**config.mk**
```make
export PLATFORM = ihp-sg13g2
export DESIGN_NAME = main_control_fsm
export DESIGN_NICKNAME = d
export VERILOG_FILES = /design/src/rtl/main_control_fsm.sv
export SDC_FILE = /design/constraint.sdc
export NUM_CORES = 1
export LEC_CHECK = 0
export BUFFER_PORTS_ARGS = -buffer_cell sg13g2_buf_2
export CAP_MARGIN = 20
export CORE_ASPECT_RATIO = 0.9
export CORE_UTILIZATION = 47
export DETAILED_ROUTE_END_ITERATION = 10
export HOLD_SLACK_MARGIN = 0.06
export PLACE_DENSITY_LB_ADDON = 0.08
export SKIP_CTS_REPAIR_TIMING = 1
export SLEW_MARGIN = 10
export SYNTH_ARGS = -nofsm -noshare
export SYNTH_HDL_FRONTEND = slang
export SYNTH_SLANG_ARGS = --single-unit
```
**constraint.sdc**
```tcl
create_clock -name clk -period 1.31 [get_ports clk]
set_input_delay 0.1965 -clock clk [delete_from_list [all_inputs] [get_ports clk]]
set_output_delay 0.1965 -clock clk [all_outputs]
set_load 0.005 [all_outputs]
```
**src/rtl/main_control_fsm.sv**
```systemverilog
// Multi-cycle main control unit for the 8-bit core.
// Walks FETCH/DECODE/EXEC/MEM/WB per instruction, handshakes with instruction and
// data memory, aborts stalled accesses after TIMEOUT cycles and owns the ALUOp code.
// Optional feature macro: ILLEGAL_TRAP_EN (illegal opcode halts the core; otherwise NOP).
module main_control_fsm #(
  parameter int OPCODE_W  = 4,
  parameter int TIMEOUT   = 16,
  parameter int TIMEOUT_W = 5
) (
  input  logic                clk,
  input  logic                rst_n,
  input  logic [OPCODE_W-1:0] opcode,
  input  logic                imem_ack,
  input  logic                dmem_ack,
  input  logic                alu_zero,
  input  logic                alu_lt,
  output logic                imem_req,
  output logic                dmem_req,
  output logic                mem_read,
  output logic                mem_write,
  output logic                ir_write,
  output logic                pc_write,
  output logic                pc_branch,
  output logic                reg_write,
  output logic                reg_dst,
  output logic                alu_src,
  output logic                mem_to_reg,
  output logic [1:0]          ALUOp,
  output logic                bus_err,
  output logic                halted
);

  localparam logic [OPCODE_W-1:0] OP_R    = OPCODE_W'(0);
  localparam logic [OPCODE_W-1:0] OP_LW   = OPCODE_W'(1);
  localparam logic [OPCODE_W-1:0] OP_SW   = OPCODE_W'(2);
  localparam logic [OPCODE_W-1:0] OP_ADDI = OPCODE_W'(3);
  localparam logic [OPCODE_W-1:0] OP_LWI  = OPCODE_W'(4);
  localparam logic [OPCODE_W-1:0] OP_SUBI = OPCODE_W'(5);
  localparam logic [OPCODE_W-1:0] OP_BEQ  = OPCODE_W'(6);
  localparam logic [OPCODE_W-1:0] OP_BNE  = OPCODE_W'(7);
  localparam logic [OPCODE_W-1:0] OP_BLT  = OPCODE_W'(8);
  localparam logic [OPCODE_W-1:0] OP_J    = OPCODE_W'(9);
  localparam logic [OPCODE_W-1:0] OP_HALT = OPCODE_W'(15);

  localparam logic [TIMEOUT_W-1:0] CNT_LAST = TIMEOUT_W'(TIMEOUT - 1);

  typedef enum logic [2:0] {
    S_FETCH, S_DECODE, S_EXEC, S_MEM, S_WB, S_HALT, S_ABORT
  } state_t;

  state_t                state, next_state;
  logic [OPCODE_W-1:0]   opcode_q;
  logic [TIMEOUT_W-1:0]  wait_cnt;
  logic                  timeout;

  // registered outputs and their next values
  logic imem_req_q, dmem_req_q, mem_read_q, mem_write_q, reg_write_q, reg_dst_q;
  logic alu_src_q, mem_to_reg_q, bus_err_q, halted_q, jmp_q, beq_q, bne_q, blt_q;
  logic [1:0] aluop_q;
  logic imem_req_d, dmem_req_d, mem_read_d, mem_write_d, reg_write_d, reg_dst_d;
  logic alu_src_d, mem_to_reg_d, bus_err_d, halted_d, jmp_d, beq_d, bne_d, blt_d;
  logic [1:0] aluop_d;

  function automatic logic is_legal(input logic [OPCODE_W-1:0] op);
    return (op <= OP_J) || (op == OP_HALT);
  endfunction

  assign timeout = (wait_cnt == CNT_LAST);

  // State, latched opcode, wait counter and output registers
  always_ff @(posedge clk) begin
    if (!rst_n) begin
      state        <= S_FETCH;
      opcode_q     <= '0;
      wait_cnt     <= '0;
      imem_req_q   <= 1'b1;  // masked by rst_n below; lets the fetch start right at release
      dmem_req_q   <= 1'b0;
      mem_read_q   <= 1'b0;
      mem_write_q  <= 1'b0;
      reg_write_q  <= 1'b0;
      reg_dst_q    <= 1'b0;
      alu_src_q    <= 1'b0;
      mem_to_reg_q <= 1'b0;
      aluop_q      <= 2'b00;
      bus_err_q    <= 1'b0;
      halted_q     <= 1'b0;
      jmp_q        <= 1'b0;
      beq_q        <= 1'b0;
      bne_q        <= 1'b0;
      blt_q        <= 1'b0;
    end else begin
      state <= next_state;
      if (state == S_FETCH && imem_ack) opcode_q <= opcode;
      if ((next_state == S_FETCH || next_state == S_MEM) && next_state != state)
        wait_cnt <= '0;
      else if (((state == S_FETCH && !imem_ack) || (state == S_MEM && !dmem_ack)) && !timeout)
        wait_cnt <= wait_cnt + 1'b1;
      imem_req_q   <= imem_req_d;
      dmem_req_q   <= dmem_req_d;
      mem_read_q   <= mem_read_d;
      mem_write_q  <= mem_write_d;
      reg_write_q  <= reg_write_d;
      reg_dst_q    <= reg_dst_d;
      alu_src_q    <= alu_src_d;
      mem_to_reg_q <= mem_to_reg_d;
      aluop_q      <= aluop_d;
      bus_err_q    <= bus_err_d;
      halted_q     <= halted_d;
      jmp_q        <= jmp_d;
      beq_q        <= beq_d;
      bne_q        <= bne_d;
      blt_q        <= blt_d;
    end
  end

  // Next-state selection; an ack on the last wait cycle wins over the timeout
  always_comb begin
    next_state = state;
    case (state)
      S_FETCH:  if (imem_ack) next_state = S_DECODE;
                else if (timeout) next_state = S_ABORT;
      S_DECODE: begin
        if (opcode_q == OP_HALT) next_state = S_HALT;
        else if (is_legal(opcode_q)) next_state = S_EXEC;
        else begin
`ifdef ILLEGAL_TRAP_EN
          next_state = S_HALT;
`else
          next_state = S_FETCH;
`endif
        end
      end
      S_EXEC: begin
        case (opcode_q)
          OP_R, OP_ADDI, OP_LWI, OP_SUBI: next_state = S_WB;
          OP_LW, OP_SW:                   next_state = S_MEM;
          default:                        next_state = S_FETCH;
        endcase
      end
      S_MEM:    if (dmem_ack) next_state = (opcode_q == OP_LW) ? S_WB : S_FETCH;
                else if (timeout) next_state = S_ABORT;
      S_WB:     next_state = S_FETCH;
      S_HALT:   next_state = S_HALT;
      S_ABORT:  next_state = S_FETCH;
      default:  next_state = S_FETCH;
    endcase
  end

  // Output decode from the state being entered, so registered outputs line up with it
  always_comb begin
    imem_req_d = 1'b0; dmem_req_d = 1'b0; mem_read_d = 1'b0; mem_write_d = 1'b0;
    reg_write_d = 1'b0; reg_dst_d = 1'b0; alu_src_d = 1'b0; mem_to_reg_d = 1'b0;
    aluop_d = 2'b00; bus_err_d = 1'b0; halted_d = 1'b0;
    jmp_d = 1'b0; beq_d = 1'b0; bne_d = 1'b0; blt_d = 1'b0;
    case (next_state)
      S_FETCH: imem_req_d = 1'b1;
      S_EXEC: begin
        case (opcode_q)
          OP_R:                         aluop_d = 2'b10;
          OP_LW, OP_SW, OP_ADDI, OP_LWI: alu_src_d = 1'b1;
          OP_SUBI: begin aluop_d = 2'b01; alu_src_d = 1'b1; end
          OP_BEQ:  begin aluop_d = 2'b01; beq_d = 1'b1; end
          OP_BNE:  begin aluop_d = 2'b01; bne_d = 1'b1; end
          OP_BLT:  begin aluop_d = 2'b11; blt_d = 1'b1; end
          OP_J:    jmp_d = 1'b1;
          default: ;
        endcase
      end
      S_MEM: begin
        dmem_req_d  = 1'b1;
        mem_read_d  = (opcode_q == OP_LW);
        mem_write_d = (opcode_q == OP_SW);
      end
      S_WB: begin
        reg_write_d  = 1'b1;
        reg_dst_d    = (opcode_q == OP_R);
        mem_to_reg_d = (opcode_q == OP_LW);
      end
      S_HALT:  halted_d  = 1'b1;
      S_ABORT: bus_err_d = 1'b1;
      default: ;
    endcase
  end

  // Every output is forced low while rst_n is low, including the cycle reset is asserted.
  // IR/PC capture on fetch and the branch decision need the same-cycle ack / ALU flags.
  assign imem_req   = imem_req_q   & rst_n;
  assign dmem_req   = dmem_req_q   & rst_n;
  assign mem_read   = mem_read_q   & rst_n;
  assign mem_write  = mem_write_q  & rst_n;
  assign ir_write   = imem_req_q & imem_ack & rst_n;
  assign pc_write   = ((imem_req_q & imem_ack) | jmp_q) & rst_n;
  assign pc_branch  = ((beq_q & alu_zero) | (bne_q & ~alu_zero) | (blt_q & alu_lt)) & rst_n;
  assign reg_write  = reg_write_q  & rst_n;
  assign reg_dst    = reg_dst_q    & rst_n;
  assign alu_src    = alu_src_q    & rst_n;
  assign mem_to_reg = mem_to_reg_q & rst_n;
  assign ALUOp      = aluop_q & {2{rst_n}};
  assign bus_err    = bus_err_q    & rst_n;
  assign halted     = halted_q     & rst_n;

endmodule

```
==> flow_summary_export.csv <==
group,metric,value,unit
outcome,outcome,"finished clean",
finish,final_nets,242,
clocking,path_clk_slew,50,ps
grt,grt_pass1_vias,1313,
routing,drc,0,
routing,drtIter0Drc,64,
floorplanning,core-area,5420,um2
clocking,cts_sinks,28,
critical_path,crit_arrival,1320,ps
grt,grt_usage,0.0555,
clocking,insertion_delay,200,ps
pwr,leakage,144,nW
sta,fmax,0.798,GHz
critical_path,cp_slowest_stage_delay,220,ps
critical_path,crit_type,"reg -> reg",
synthesis,ys_warn_count,1,
sta,fin_worst_skew,6.33,ps
flow_run,cap_violations,0,
place,portBuffers,24,
critical_path,timing.rr.start,"state[2]",
hold_path,hp-start,"opcode[1]",
synthesis,ys_seq_area_frac,0.503,
sta,tns,0,ps
finish,drive_gt1_frac,0.152,
critical_path,critical_path.slowest_cell,"dfrbpq_2",
routing,num_vias,1231,
critical_path,worst-path-buf-inv,1,
place,dp.cells,223,
sta,hold_violations,0,
grt,grt_pass1_wl,7.60,mm
grt,grt_max_degree,9,
critical_path,critPathTopFamily,"simple AND/OR/NAND/NOR gates",
synthesis,synth_cell_types,30,
hold_path,hold_class,"in -> reg",
sta,drv_fanout,0,
floorplanning,ioPinCount,25,
clocking,clk_path_buf_depth,2,
sta,finalCritPeriodShare,0.957,
sta,tightestPinTransition,196,ps
routing,antenna_left,0,
floorplanning,die_w,115,um
synthesis,ys_ff_latch,28,
synthesis,synth_cells,165,
pwr,powerDensity,530,nW/um2
clocking,cts_buffers,5,
critical_path,startpoint,"state[2]",
critical_path,crit_chain,"nand3b_1 -> or2_1 -> nand2b_1 -> a221oi_1 -> a22oi_1 -> buf_2 -> nor2b_1",
floorplanning,die_height,107,um
finish,diodes,0,
clocking,cts_root_buf,"buf_4",
floorplanning,tapCellCount,0,
grt,overflow,0,
synthesis,postSynthAreaPerCell,16.5,um2
place,dp_hpwl,3.70,mm
sta,setup_violations,0,
finish,area_delta_synth_final,19.0,%
place,place.gp.congestion,0.476,
routing,finalWirelength,4.54,mm
floorplanning,rows,18,
critical_path,path_max_fanout,8,
pwr,irDropWorstVdd,3720,uV
sta,slew_headroom,0.922,
finish,ff_latch_area,1380,um2
sta,maxSlewViolCount,0,
routing,viasPerCell,5.35,
sta,layout_min_cycle_time,1250,ps
floorplanning,start_util,0.503,
clocking,ctsHtreeMaxLevel,2,
critical_path,cp-end-kind,"flip-flop",
critical_path,worst_ep_required_time,1380,ps
finish,n_fill_cell,317,
routing,firstDrtPassIters,4,
grt,antenna_found_initial,0,
finish,multiInputGateArea,1210,um2
routing,wl_per_cell,19.7,um
floorplanning,dieArea,12400,um2
finish,fin_util,0.598,
clocking,cts_tree,"built",
finish,fin_cells,230,
synthesis,syn_area,2730,um2
critical_path,cp-start-kind,"flip-flop",
==> metrics by stage <==
| step | total power [mW] | cell area [um2] | hold slack [ps] | setup slack, ps |
|---|---|---|---|---|
| floorplan | 1.37 | 2920 | 254 | 138 |
| global placement | 1.41 | 3150 | 264 | 42.7 |
| detailed placement | 1.41 | 3150 | 271 | 27.4 |
| CTS | 1.72 | 3220 | 254 | 11.1 |
| global route | 1.79 | 3240 | 244 | -8.61 |
| finish | 1.72 | 3240 | 260 | 56.6 |
==> layer usage <==
layer / vias to the layer above / track usage / wire, um
Metal5: - / 0 / 0
Metal4: 0 / 0 / 118
Metal3: 25 / 0.0938 / 2250
Metal2: 525 / 0.135 / 2170
Metal1: 681 / - / -
==> cells in the final DEF, fill, tap and decap left out, types with 3 or more instances in the layout <==
master	Yosys	final
buf_2	2	25
tiehi	1	28
a21o_1	3	3
nor3_1	5	5
nor2_1	17	17
a21oi_1	3	3
and2_1	20	20
mux2_1	6	6
nand4_1	5	5
o21ai_1	8	8
dfrbpq_2	0	3
nand3b_1	4	4
buf_4	0	5
nor4_1	3	3
inv_1	7	7
nand2b_1	10	10
nor2b_1	4	4
buf_1	5	16
nand2_1	11	11
and3_1	3	3
dfrbpq_1	28	25
or2_1	5	5
==> logic make-up (layout without fill, tap and decap cells) <==
kind of cell           count (synthesis)  after routing  synth area share
multiplexers                           6              6            0.0399
buffers and inverters                 15             53            0.0506
other                                  1             28           0.00266
XOR/XNOR                               3              3            0.0160
AO/OA/AOI/OAI                         18             18            0.0692
AND/OR/NAND/NOR                       94             94             0.318
flip-flops                            28             28             0.503
==> synth_stat cells <==
cell type  number  share of area
dfrbpq_1       28           0.50
and2_1         20          0.067
nor2_1         17          0.045
nand2_1        11          0.029
nand2b_1       10          0.033
o21ai_1         8          0.027
inv_1           7          0.014
mux2_1          6          0.040
buf_1           5          0.013
nand4_1         5          0.020
nor3_1          5          0.017
or2_1           5          0.017
nand3b_1        4          0.019
nor2b_1         4          0.013
a21o_1          3          0.014
a21oi_1         3          0.010
and3_1          3          0.014
nor4_1          3          0.012
a22oi_1         2         0.0080
buf_2           2         0.0067
nand3_1         2         0.0067
or3_1           2         0.0093
or4_1           2          0.011
xnor2_1         2          0.011
a21oi_2         1         0.0053
a221oi_1        1         0.0053
and4_2          1         0.0060
buf_16          1          0.017
tiehi           1         0.0027
xor2_1          1         0.0053
==> final cells by class <==
type	count	area share
Tie cell	28	0.0627
Sequential cell	28	0.425
Clock buffer	5	0.0224
Inverter	7	0.0118
Timing Repair Buffer	41	0.106
Multi-Input combinational cell	121	0.373
==> state kept, by name, summed over array words and instances (netlist names), 2 cells and up <==
signal	count
state	3
aluop_q	2
opcode_q	4
wait_cnt	5
==> worst paths after layout <==
check	depth (start not counted)	slack, ps	endpoint
worst max-delay path	7	60	wait_cnt[3]
worst min-delay path	3	260	opcode_q[1]
worst max register to register	7	60	wait_cnt[3]
worst min register to register	2	280	wait_cnt[4]
==> report_power, final <==
| part | switching [mW] | internal, mW |
|---|---|---|
| Sequential | 0.0205 | 1.20 |
| Clock | 0.174 | 0.141 |
| Combinational | 0.100 | 0.0871 |
| Total | 0.295 | 1.42 |
==> worst reg2reg max path, stage by stage, from the launching register on <==
cell and delay [ps]:
dfrbpq_2 220, nand3b_1 150, or2_1 170, nand2b_1 140, a221oi_1 170, a22oi_1 80
buf_2 110, nor2b_1 90
(Power assumes the default switching activity.)
